--- src/rtl/exec_pkg.sv ---
// Shared definitions for the exec_controller slice: default widths,
// opcode values and FSM state type.
// Optional feature macro: STATUS_FLAGS_EN (see exec_controller.sv).
package exec_pkg;

   localparam int unsigned DEF_DATA_W     = 8;
   localparam int unsigned DEF_REG_ADDR_W = 2;
   localparam int unsigned DEF_OPC_W      = 4;
   localparam int unsigned INSTR_W        = DEF_OPC_W + 2 * DEF_REG_ADDR_W + DEF_DATA_W;

   localparam logic [DEF_OPC_W-1:0] OPC_NOP = 4'd0;
   localparam logic [DEF_OPC_W-1:0] OPC_ADD = 4'd1;
   localparam logic [DEF_OPC_W-1:0] OPC_SUB = 4'd2;
   localparam logic [DEF_OPC_W-1:0] OPC_AND = 4'd3;
   localparam logic [DEF_OPC_W-1:0] OPC_OR  = 4'd4;
   localparam logic [DEF_OPC_W-1:0] OPC_XOR = 4'd5;
   localparam logic [DEF_OPC_W-1:0] OPC_LDI = 4'd6;
   localparam logic [DEF_OPC_W-1:0] OPC_MOV = 4'd7;
   localparam logic [DEF_OPC_W-1:0] OPC_SHL = 4'd8;
   localparam logic [DEF_OPC_W-1:0] OPC_SAR = 4'd9;

   typedef enum logic [1:0] {
      S_IDLE,
      S_DECODE,
      S_EXEC,
      S_WB
   } state_e;

endpackage

--- src/rtl/exec_alu.sv ---
// Combinational ALU for exec_controller. Results wrap modulo 2**DATA_W;
// v flags signed overflow on ADD/SUB only; illegal flags undefined opcodes.
module exec_alu
   import exec_pkg::*;
#(
   parameter int unsigned DATA_W = DEF_DATA_W,
   parameter int unsigned OPC_W  = DEF_OPC_W
) (
   input  logic [OPC_W-1:0]  opc,
   input  logic [DATA_W-1:0] a,
   input  logic [DATA_W-1:0] b,
   input  logic [DATA_W-1:0] imm,
   output logic [DATA_W-1:0] result,
   output logic              v,
   output logic              illegal
);

   // Opcode decode and result selection
   always_comb begin
      result  = '0;
      v       = 1'b0;
      illegal = 1'b0;
      case (opc)
         OPC_NOP: begin
            result = '0;
         end
         OPC_ADD: begin
            result = a + b;
            v      = (a[DATA_W-1] == b[DATA_W-1]) && (result[DATA_W-1] != a[DATA_W-1]);
         end
         OPC_SUB: begin
            result = a - b;
            v      = (a[DATA_W-1] != b[DATA_W-1]) && (result[DATA_W-1] != a[DATA_W-1]);
         end
         OPC_AND: result = a & b;
         OPC_OR:  result = a | b;
         OPC_XOR: result = a ^ b;
         OPC_LDI: result = imm;
         OPC_MOV: result = a;
         OPC_SHL: result = {a[DATA_W-2:0], 1'b0};
         OPC_SAR: result = {a[DATA_W-1], a[DATA_W-1:1]};
         default: illegal = 1'b1;
      endcase
   end

endmodule

--- src/rtl/exec_controller.sv ---
// Single-issue sequencer for the 4x8 register file:
// IDLE -> DECODE -> EXEC -> WB -> IDLE, one instruction per four cycles.
// Optional feature macro: STATUS_FLAGS_EN adds flag_z/flag_n/flag_v outputs,
// updated on the writeback commit edge.
module exec_controller
   import exec_pkg::*;
#(
   parameter int unsigned DATA_W     = DEF_DATA_W,
   parameter int unsigned REG_ADDR_W = DEF_REG_ADDR_W,
   parameter int unsigned OPC_W      = DEF_OPC_W
) (
   input  logic                                      clk,
   input  logic                                      reset,
   input  logic                                      instr_valid,
   output logic                                      instr_ready,
   input  logic [OPC_W+2*REG_ADDR_W+DATA_W-1:0]      instr,
   input  logic [DATA_W-1:0]                         operandA,
   input  logic [DATA_W-1:0]                         operandB,
   output logic [REG_ADDR_W-1:0]                     aReg_select,
   output logic [REG_ADDR_W-1:0]                     bReg_select,
   output logic [REG_ADDR_W-1:0]                     dest_select,
   output logic [DATA_W-1:0]                         reg_data,
   output logic                                      load_enable,
   output logic                                      busy,
   output logic                                      illegal_op
`ifdef STATUS_FLAGS_EN
   ,
   output logic                                      flag_z,
   output logic                                      flag_n,
   output logic                                      flag_v
`endif
);

   localparam int unsigned IW = OPC_W + 2 * REG_ADDR_W + DATA_W;

   state_e                  state_q, state_d;
   logic [IW-1:0]           instr_q, instr_d;
   logic [REG_ADDR_W-1:0]   a_sel_q, a_sel_d;
   logic [REG_ADDR_W-1:0]   b_sel_q, b_sel_d;
   logic [REG_ADDR_W-1:0]   dest_q, dest_d;
   logic [DATA_W-1:0]       op_a_q, op_a_d;
   logic [DATA_W-1:0]       op_b_q, op_b_d;
   logic [DATA_W-1:0]       result_q, result_d;
   logic                    le_q, le_d;
   logic                    busy_q, busy_d;
   logic                    ready_q, ready_d;
   logic                    illegal_q, illegal_d;

   logic [OPC_W-1:0]        opc;
   logic [REG_ADDR_W-1:0]   rd;
   logic [DATA_W-1:0]       imm;
   logic [DATA_W-1:0]       alu_result;
   logic                    alu_v;
   logic                    alu_illegal;

   assign opc = instr_q[IW-1 -: OPC_W];
   assign rd  = instr_q[IW-OPC_W-1 -: REG_ADDR_W];
   assign imm = instr_q[DATA_W-1:0];

   exec_alu #(
      .DATA_W (DATA_W),
      .OPC_W  (OPC_W)
   ) u_alu (
      .opc     (opc),
      .a       (op_a_q),
      .b       (op_b_q),
      .imm     (imm),
      .result  (alu_result),
      .v       (alu_v),
      .illegal (alu_illegal)
   );

`ifdef STATUS_FLAGS_EN
   logic ovf_q, ovf_d;
   logic flag_z_q, flag_z_d;
   logic flag_n_q, flag_n_d;
   logic flag_v_q, flag_v_d;
`else
   logic unused_alu_v;
   assign unused_alu_v = alu_v;
`endif

   // Next-state and registered-output computation
   always_comb begin
      state_d   = state_q;
      instr_d   = instr_q;
      a_sel_d   = a_sel_q;
      b_sel_d   = b_sel_q;
      dest_d    = dest_q;
      op_a_d    = op_a_q;
      op_b_d    = op_b_q;
      result_d  = result_q;
      busy_d    = busy_q;
      ready_d   = ready_q;
      le_d      = 1'b0;
      illegal_d = 1'b0;
`ifdef STATUS_FLAGS_EN
      ovf_d     = ovf_q;
      flag_z_d  = flag_z_q;
      flag_n_d  = flag_n_q;
      flag_v_d  = flag_v_q;
`endif
      case (state_q)
         S_IDLE: begin
            if (instr_valid) begin
               // read selects come straight from the incoming word so they are
               // already valid during DECODE
               instr_d = instr;
               a_sel_d = instr[DATA_W+REG_ADDR_W-1 -: REG_ADDR_W];
               b_sel_d = instr[REG_ADDR_W-1:0];
               state_d = S_DECODE;
               busy_d  = 1'b1;
               ready_d = 1'b0;
            end
         end
         S_DECODE: begin
            op_a_d    = operandA;
            op_b_d    = operandB;
            illegal_d = alu_illegal;
            state_d   = S_EXEC;
         end
         S_EXEC: begin
            if (opc == OPC_NOP || alu_illegal) begin
               state_d = S_IDLE;
               busy_d  = 1'b0;
               ready_d = 1'b1;
            end else begin
               result_d = alu_result;
               dest_d   = rd;
               le_d     = 1'b1;
`ifdef STATUS_FLAGS_EN
               ovf_d    = alu_v;
`endif
               state_d  = S_WB;
            end
         end
         S_WB: begin
`ifdef STATUS_FLAGS_EN
            flag_z_d = (result_q == '0);
            flag_n_d = result_q[DATA_W-1];
            flag_v_d = ovf_q;
`endif
            state_d = S_IDLE;
            busy_d  = 1'b0;
            ready_d = 1'b1;
         end
         default: begin
            state_d = S_IDLE;
            busy_d  = 1'b0;
            ready_d = 1'b1;
         end
      endcase
   end

   // State and output registers with synchronous reset
   always_ff @(posedge clk) begin
      if (reset) begin
         state_q   <= S_IDLE;
         instr_q   <= '0;
         a_sel_q   <= '0;
         b_sel_q   <= '0;
         dest_q    <= '0;
         op_a_q    <= '0;
         op_b_q    <= '0;
         result_q  <= '0;
         le_q      <= 1'b0;
         busy_q    <= 1'b0;
         ready_q   <= 1'b1;
         illegal_q <= 1'b0;
`ifdef STATUS_FLAGS_EN
         ovf_q     <= 1'b0;
         flag_z_q  <= 1'b0;
         flag_n_q  <= 1'b0;
         flag_v_q  <= 1'b0;
`endif
      end else begin
         state_q   <= state_d;
         instr_q   <= instr_d;
         a_sel_q   <= a_sel_d;
         b_sel_q   <= b_sel_d;
         dest_q    <= dest_d;
         op_a_q    <= op_a_d;
         op_b_q    <= op_b_d;
         result_q  <= result_d;
         le_q      <= le_d;
         busy_q    <= busy_d;
         ready_q   <= ready_d;
         illegal_q <= illegal_d;
`ifdef STATUS_FLAGS_EN
         ovf_q     <= ovf_d;
         flag_z_q  <= flag_z_d;
         flag_n_q  <= flag_n_d;
         flag_v_q  <= flag_v_d;
`endif
      end
   end

   assign instr_ready = ready_q;
   assign busy        = busy_q;
   assign aReg_select = a_sel_q;
   assign bReg_select = b_sel_q;
   assign dest_select = dest_q;
   assign reg_data    = result_q;
   assign load_enable = le_q;
   assign illegal_op  = illegal_q;
`ifdef STATUS_FLAGS_EN
   assign flag_z      = flag_z_q;
   assign flag_n      = flag_n_q;
   assign flag_v      = flag_v_q;
`endif

endmodule

--- config.mk ---
export PLATFORM = ihp-sg13g2
export DESIGN_NAME = exec_controller
export DESIGN_NICKNAME = d
export VERILOG_FILES = /design/src/rtl/exec_pkg.sv /design/src/rtl/exec_alu.sv /design/src/rtl/exec_controller.sv
export SDC_FILE = /design/constraint.sdc
export NUM_CORES = 1
export LEC_CHECK = 0
export ABC_AREA = 1
export BUFFER_PORTS_ARGS = -buffer_cell sg13g2_buf_2
export CAP_MARGIN = 20
export CELL_PAD_IN_SITES_DETAIL_PLACEMENT = 1
export CELL_PAD_IN_SITES_GLOBAL_PLACEMENT = 1
export CORE_ASPECT_RATIO = 0.8
export CORE_MARGIN = 25
export CORE_UTILIZATION = 42
export CTS_CLUSTER_SIZE = 6
export DETAILED_ROUTE_END_ITERATION = 16
export PLACE_DENSITY = 0.88
export REMOVE_ABC_BUFFERS = 1
export SLEW_MARGIN = 5
export SYNTH_ARGS = -nofsm -noshare
export SYNTH_HDL_FRONTEND = slang
export SYNTH_SLANG_ARGS = --single-unit
--- constraint.sdc ---
create_clock -name clk -period 4.2 [get_ports clk]
set_clock_uncertainty 0.15 [all_clocks]
set_input_delay 0.42 -clock clk [delete_from_list [all_inputs] [get_ports clk]]
set_output_delay 0.42 -clock clk [all_outputs]
set_load 0.05 [all_outputs]
==> results of run 1 <==
-- kinds of logic (layout without fill, tap and decap cells) --
family,count (synthesis),count (layout),share of synthesized area [%]
buffers and inverters,65,126,7.78
AOI/OAI and AO/OA,137,137,25.7
xor gates and xnor gates,10,10,2.88
and+or+nand+nor,100,100,16.8
DFF,48,48,46.7
other,1,48,0.144
-- worst max path at each step --
stage | startpoint | endpoint | slack, ps | cells past startpoint
floorplan | instr_q[14] | dest_select[0] | 2470 | 11
global placement | instr_q[12] | busy | 2360 | 12
detailed placement | instr_q[12] | reg_data[7] | 2210 | 12
CTS | instr_q[14] | reg_data[7] | 2180 | 12
global route | instr_q[12] | dest_select[0] | 1980 | 12
finish | instr_q[14] | dest_select[0] | 2160 | 12
-- worst register-to-register path: stages (launching register included) --
cell and delay [ps]:
dfrbpq_1 250, inv_1 190, nor2_1 120, nand2_1 70
inv_1 140, nor2_1 70, inv_1 60, nor2_1 40
nand3b_1 220, inv_1 190, buf_1 200, o21ai_1 100
a21oi_1 90
-- stage by stage --
step	setup WS [ps]	area, µm²
CTS	2180	5980
global route	1980	5980
floorplan	2470	5250
finish	2160	5980
global placement	2360	5850
detailed placement	2210	5850
-- flip-flops by register name, summed over array words and instances, names as in the netlist --
signal	flops
illegal_op	1
dest_select	2
busy	1
state_q	2
instr_ready	1
op_a_q	8
load_enable	1
instr_q	16
op_b_q	8
reg_data	8
-- power groups by stage --
stage          sequential (mW)  combinational, mW  clock [mW]
3_3_place_gp             0.694              0.208           0
5_1_grt                  0.691              0.243       0.202
6_report                 0.688              0.218       0.177
3_5_place_dp             0.696              0.216           0
2_1_floorplan            0.706              0.137           0
4_1_cts                  0.687              0.217       0.183
-- per-layer routing --
layer | global-route usage [%] | wire (µm)
Metal5 | 0 | 0
Metal4 | 0.0527 | 176
Metal2 | 15.7 | 6160
Metal3 | 10.8 | 5640
-- placed cells by master (no fill, tap or decap), types with 14 or more instances in the layout --
cell type,instances
a21oi_1,58
buf_1,17
nor2_1,26
nand3_1,14
inv_1,47
o21ai_1,63
nand2_1,31
buf_2,52
tiehi,48
dfrbpq_1,48
-- layout make-up --
class | count | area share, %
multi-input cells | 247 | 38.2
inverters | 48 | 4.46
tie cells | 48 | 5.83
flip-flops and latches | 48 | 39.3
clock buffers | 9 | 2.19
repair buffers | 69 | 9.95
==> flow_metrics.tcl, run 1 <==
set metrics [dict create \
    status "complete, no violations" \
    min_from "instr_q[9]" \
    p_total_mw 1.08 \
    dr.first_iter.drc_count 207 \
    crit_type "flip-flop to flip-flop" \
    cts_resized 0 \
    first_global_vias 2902 \
    r2r_slack_ps 2160 \
    drc 0 \
    clk_latency_ps 240 \
    vdd_drop_max_mv 1.48 \
    diodes 0 \
    initial_core_util_pct 43.7 \
    path_common_cell "inv_1" \
    required_ps 4150 \
    cts_made_buffers 9 \
    r2r_start "instr_q[14]" \
    cts_hold_buf 0 \
    yosys_warnings 1 \
    rsz0062_at_grt "no" \
    slew_violations 0 \
    multi_input_area_um2 2290 \
    power_frac_seq_pct 63.5 \
    p_int_uw 818 \
    drt_wl_total_um 12000 \
    fin_cells 469 \
    grt_overflow 0 \
    rr_worst_depth 12 \
    dp.cells 460 \
    synthTopCellsByArea "dfrbpq_1 (47%), o21ai_1 (11%), a21oi_1 (10%)" \
    start_kind "flip-flop" \
    place_hpwl_um 9800 \
    finalSetupViolations 0 \
    maxCapViolations 0 \
    fin_crit_ps 2040 \
    synthFlopType "dfrbpq_1" \
    area_growth_pct 18.7 \
    fin_setup_tns_ps 0 \
    fillers 855 \
    drtPass1Iterations 4 \
    p_leak_nw 321 \
    via_per_inst 5.71 \
    slowest_delay_ps 250 \
    grt_first_pass_wirelength_um 18800 \
    path_cells "inv_1, nor2_1, nand2_1, inv_1, nor2_1, inv_1, nor2_1, nand3b_1, inv_1, buf_1, o21ai_1, a21oi_1" \
    antenna_found_initial 0 \
    clockBufferDepth 2 \
    taps 0 \
    yosys_register_bits 48 \
    postRouteAntennaNets 0 \
    vias 2679 \
    synth_area_um2 5040 \
    worst_path_max_delay_cell "dfrbpq_1" \
    end_kind "flip-flop" \
    timing.final.crit_share_pct 48.5 \
    p_sw_share_pct 24.4 \
    ioPinCount 53 \
    routedWlPerCell_um 25.5 \
    die_area_um2 25500 \
    max_freq_mhz 490 \
    timing.rr.end "dest_select[0]" \
    fin_util_pct 51.9 \
    switchingPower_uw 264 \
    die_h_um 148 \
    htreeDepth 3 \
    portBuffers 52 \
    synth.most_common_cell "o21ai_1" \
    cp_max_fo 8 \
    critPathArrivalTime_ps 1990 \
    row_count 25 \
    nNetsFinal 506 \
    clkPwrFrac_pct 16.3 \
    combPwrFrac_pct 20.2 \
    gp_congestion 0.497 \
    fin_hold_ws_ps 142 \
    register_area_um2 2350 \
    cts_setup_buffers 0 \
    cts_root_buf "buf_4" \
    avgSynthCellArea_um2 14.0 \
    cts_tree "built" \
    drv_fanout 0 \
    synth_top_area_cell "dfrbpq_1" \
    cts.sinks 48 \
    track_usage_pct 6.53 \
    ys_top_cells_by_count "o21ai_1 (63), a21oi_1 (58), dfrbpq_1 (48)" \
    grt_max_degree 9 \
    critPathBufInv 5 \
    hold_depth 2 \
    core_region_area_um2 11500 \
    finalHoldViolations 0 \
    relSlewSlack_pct 84.8 \
    synth_top_area_share_pct 46.7 \
    hold_end "instr_q[9]" \
    power_density_nw_per_um2 181 \
    seq_area_frac_synth_pct 46.7 \
    layout-drive-gt1-share_pct 16.2 \
    min-delay-path-class "flip-flop to flip-flop" \
    die_x_um 172 \
    cp_top_family "buffers and inverters" \
    ys_types 27 \
    syn_inst 361 \
    clk_pin_slew_ps 60 \
    worst_pin_slew_ps 382 \
]
(Power assumes the default switching activity.)
==> inputs of run 2 (changes only) <==
clock period = 2.1 ns   (was 4.2 ns; I/O delays follow)
==> run 2 against run 1 <==
Net effect:
- first-iteration DRC count fell by 37%
- setup slack got worse by 1900 ps
- non-clock buffer count up 9
- utilization rose by 0.98 points
- clock-buffer cell count unchanged
- power increased by 100%
- cell area is 1.9% higher
- wire length is 1.6% lower
- flip-flop and latch count unchanged
- maximum frequency up 8.5%
==> flow_metrics.tcl, run 2 (same netlist as run 1, synthesis figures left out) <==
set metrics [dict create \
    status "complete, no violations" \
    cts_hold_buf 5 \
    grt_overflow 0 \
    drtPass1Iterations 4 \
    die_h_um 148 \
    timing.final.crit_share_pct 89.5 \
    slew_violations 0 \
    post-route-cell-area_um2 6090 \
    largest_register_ffs 16 \
    drc 0 \
    htreeDepth 3 \
    row_count 25 \
    vias 2653 \
    initial_core_util_pct 43.7 \
    grt_first_pass_wirelength_um 18700 \
    layout_commonest_cell "o21ai_1" \
    cp_max_fo 8 \
    worst_pin_slew_ps 407 \
    dp.cells 464 \
    required_ps 2060 \
    die_x_um 172 \
    cts_setup_buffers 0 \
    routedWlPerCell_um 24.7 \
    rsz0062_at_grt "no" \
    relSlewSlack_pct 83.8 \
    antenna_found_initial 0 \
    clockBufferDepth 2 \
    place_hpwl_um 9410 \
    maxCapViolations 0 \
    nNetsFinal 515 \
    via_per_inst 5.55 \
    drt_wl_total_um 11800 \
    dr.first_iter.drc_count 131 \
    p_leak_nw 315 \
    mostFrequentLayoutCells "o21ai_1 (63), a21oi_1 (58), buf_2 (53)" \
    first_global_vias 2899 \
    critPathArrivalTime_ps 1840 \
    finalSetupViolations 0 \
    top_register "instr_q" \
    slowest_delay_ps 210 \
    postPlaceCellArea_um2 5880 \
    clk_pin_slew_ps 50 \
    taps 0 \
    ioPinCount 53 \
    cts_resized 0 \
    min-delay-path-class "primary input to flip-flop" \
    fin_setup_tns_ps 0 \
    diodes 0 \
    fin_crit_ps 1880 \
    crit_type "flip-flop to flip-flop" \
    gp_congestion 0.495 \
    die_area_um2 25500 \
    layout-drive-gt1-share_pct 16.1 \
    core_region_area_um2 11500 \
    drv_fanout 0 \
    cts_made_buffers 9 \
    max_freq_mhz 532 \
    finalHoldViolations 0 \
    vdd_drop_max_mv 4.98 \
    cts_root_buf "buf_4" \
    postRouteAntennaNets 0 \
    power_density_nw_per_um2 357 \
    portBuffers 52 \
    cts.sinks 48 \
    end_kind "flip-flop" \
    area_growth_pct 20.9 \
    clk_latency_ps 240 \
    fin_util_pct 52.9 \
    start_kind "flip-flop" \
    track_usage_pct 6.42 \
    fin_cells 478 \
    worst_path_max_delay_cell "dfrbpq_1" \
    path_cells "inv_1, nor2_1, o21ai_1, inv_1, nor2_1, inv_1, nor2_1, nand3b_1, buf_1, buf_1, nand3_1, nand2_1, a21oi_1" \
    cts_tree "built" \
    grt_max_degree 9 \
]
run 2: layer usage:
layer | share of wire, % | vias up | wire length (µm) | track usage [%]
Metal5 | 0 | - | 0 | 0
Metal4 | 1.1 | 0 | 125 | 0.0352
Metal3 | 48 | 22 | 5650 | 11.0
Metal2 | 51 | 1195 | 6010 | 15.0
Metal1 | - | 1436 | - | -
run 2: critical path, delay by kind of cell (launching register included):
family	cells	cell delay (ps)
AND/OR/NAND/NOR	6	530
AO/OA/AOI/OAI	2	190
flip-flops	1	210
buffers and inverters	5	690
run 2: area by class of cell:
type / count / area (µm²)
Clock buffer: 9 / 131
Fill cell: 853 / 5430
Inverter: 48 / 267
Multi-Input combinational cell: 247 / 2290
Sequential cell: 48 / 2350
Tie cell: 48 / 348
Timing Repair Buffer: 78 / 708
run 2: path summary, 6_finish.rpt:
| kind | start | end | slack [ps] | cells past startpoint |
|---|---|---|---|---|
| setup reg to reg | instr_q[12] | busy | 220 | 13 |
| setup / recovery | instr_q[12] | busy | 220 | 13 |
| hold reg to reg | instr_q[9] | instr_q[9] | 140 | 2 |
| hold / removal | instr[4] | instr_q[4] | 30 | 3 |
run 2: where the power goes:
part	switching, mW	internal, mW	total (mW)
combinational	0.287	0.157	0.444
clock	0.198	0.158	0.356
sequential	0.0461	1.33	1.37
run 2: per-stage QoR:
| stage | power [mW] | worst slack, ps | hold WS [ps] |
|---|---|---|---|
| 2_1_floorplan | 1.69 | 370 | 113 |
| 3_3_place_gp | 1.80 | 302 | 125 |
| 3_5_place_dp | 1.82 | 243 | 132 |
| 4_1_cts | 2.18 | 205 | 16.0 |
| 5_1_grt | 2.28 | 2.32 | 1.49 |
| 6_report | 2.17 | 220 | 28.4 |
==> inputs of run 3 (changes only) <==
--- a/config.mk
+++ b/config.mk
@@ -18,4 +18,5 @@
 export PLACE_DENSITY = 0.88
 export REMOVE_ABC_BUFFERS = 1
+export SKIP_CTS_REPAIR_TIMING = 1
 export SLEW_MARGIN = 5
 export SYNTH_ARGS = -nofsm -noshare
==> constraint.sdc (replaced) <==
create_clock -name clk -period 1.8 [get_ports clk]
set_clock_uncertainty 0.15 [all_clocks]
set_input_delay 0.18 -clock clk [delete_from_list [all_inputs] [get_ports clk]]
set_output_delay 0.18 -clock clk [all_outputs]
set_load 0.01 [all_outputs]
==> run 3 against run 2 <==
Net effect:
- the flow now finishes with violations (hold timing, setup timing)
- non-clock buffer count is 39 higher
- setup slack worse by 260 ps
- critical path depth down 1
- flip-flop and latch count unchanged
- clock power grew 19%
- worst hold slack worse by 33 ps
- utilization up 4.0 points
- die area is the same
- combinational power rose by 33%
==> flow_metrics.tcl, run 3 (same netlist as run 1, synthesis figures left out) <==
set metrics [dict create \
    postRouteAntennaNets 0 \
    drv_fanout 0 \
    dr.first_iter.drc_count 238 \
    rr_worst_depth 12 \
    die_h_um 148 \
    grt_overflow 0 \
    violations "hold timing, setup timing" \
    min-delay-path-class "primary input to flip-flop" \
    p_total_mw 2.62 \
    clk_latency_ps 250 \
    nNetsFinal 554 \
    grt_first_pass_wirelength_um 18900 \
    largest_register_ffs 16 \
    cp_max_fo 4 \
    clk_pin_slew_ps 60 \
    fin_hold_ws_ps -4.24 \
    vdd_drop_max_mv 4.69 \
    mostFrequentLayoutCells "o21ai_1 (63), a21oi_1 (57), buf_2 (55)" \
    slowest_delay_ps 230 \
    finalSetupViolations 1 \
    cts_tree "built" \
    required_ps 1760 \
    cts_made_buffers 9 \
    core_region_area_um2 11500 \
    path_cells "inv_2, nand3_1, nand2b_2, nor2_2, inv_1, o21ai_1, xnor2_1, xnor2_1, nand2_2, nand3_1, nand3_1, a21oi_1" \
    status "finished, violations left" \
    power_density_nw_per_um2 400 \
    row_count 25 \
    clockBufferDepth 2 \
    routedWlPerCell_um 25.6 \
    end_kind "flip-flop" \
    ioPinCount 53 \
    gp_congestion 0.497 \
    layout-drive-gt1-share_pct 18.2 \
    diodes 0 \
    die_area_um2 25500 \
    hold_depth 3 \
    slew_violations 0 \
    portBuffers 52 \
    layout_commonest_cell "o21ai_1" \
    track_usage_pct 6.60 \
    drtPass1Iterations 4 \
    maxCapViolations 0 \
    drt_wl_total_um 13200 \
    drc 0 \
    fin_crit_ps 1840 \
    area_growth_pct 30.0 \
    register_area_um2 2360 \
    htreeDepth 3 \
    place_hpwl_um 9870 \
    worst_path_max_delay_cell "xnor2_1" \
    finalHoldViolations 2 \
    vias 2902 \
    critPathArrivalTime_ps 1800 \
    antenna_found_initial 0 \
    path_common_cell "nand3_1" \
    rsz0062_at_grt "yes" \
    taps 0 \
    fin_cells 517 \
    p_leak_nw 288 \
    dp.cells 470 \
    cts_root_buf "buf_4" \
    timing.final.crit_share_pct 102 \
    multi_input_area_um2 2310 \
    initial_core_util_pct 43.7 \
    start_kind "flip-flop" \
    first_global_vias 2882 \
    worst_pin_slew_ps 387 \
    cts.sinks 48 \
    relSlewSlack_pct 84.6 \
    top_register "instr_q" \
    via_per_inst 5.61 \
    crit_type "flip-flop to flip-flop" \
    layout_setup_ws_ps -37.0 \
    grt_max_degree 9 \
    die_x_um 172 \
    fillers 838 \
    max_freq_mhz 544 \
]
-- run 3: layout make-up --
class	instances	area share, %
inverter	48	4.16
multi-input combinational	247	35.2
timing repair buffer	117	17.2
sequential	48	36.1
tie	48	5.32
clock buffer	9	1.99
-- run 3: metal layers --
layer	wire length, µm	track usage [%]	up-vias
Metal1	-	-	1513
Metal2	6930	15.8	1291
Metal3	5700	11.1	94
Metal4	597	0	4
Metal5	18	0	-
-- run 3: path summary, 6_finish.rpt --
check | from | to | slack, ps
min reg2reg | instr_ready | instr_ready | 140
max reg2reg | op_b_q[2] | reg_data[7] | -40
max | op_b_q[2] | reg_data[7] | -40
min | instr[9] | instr_q[9] | -4
-- run 3: metrics by stage --
step	util (%)	worst slack (ps)	hold slack (ps)	instance area, µm²	TNS [ps]
after floorplan	-	69.7	82.7	5250	0
after global placement	51.5	105	124	5930	0
after detailed placement	51.5	3.89	132	5930	0
after CTS	52.6	-21.3	-52.2	6060	-21.3
after global routing	56.9	-204	-0.507	6550	-351
final	56.9	-37.0	-4.24	6550	-37.0
-- run 3: report_power, final --
part           switching (mW)  internal (mW)  total [mW]
combinational           0.350          0.241       0.591
sequential             0.0543           1.55        1.61
clock                   0.241          0.184       0.425
-- run 3: critical path, delay by kind of cell, from the launching register on --
family | cells | cell delay (ps)
AOI/OAI and AO/OA | 2 | 220
xor gates and xnor gates | 2 | 400
buffers and inverters | 2 | 90
DFF | 1 | 220
and+or+nand+nor | 6 | 630
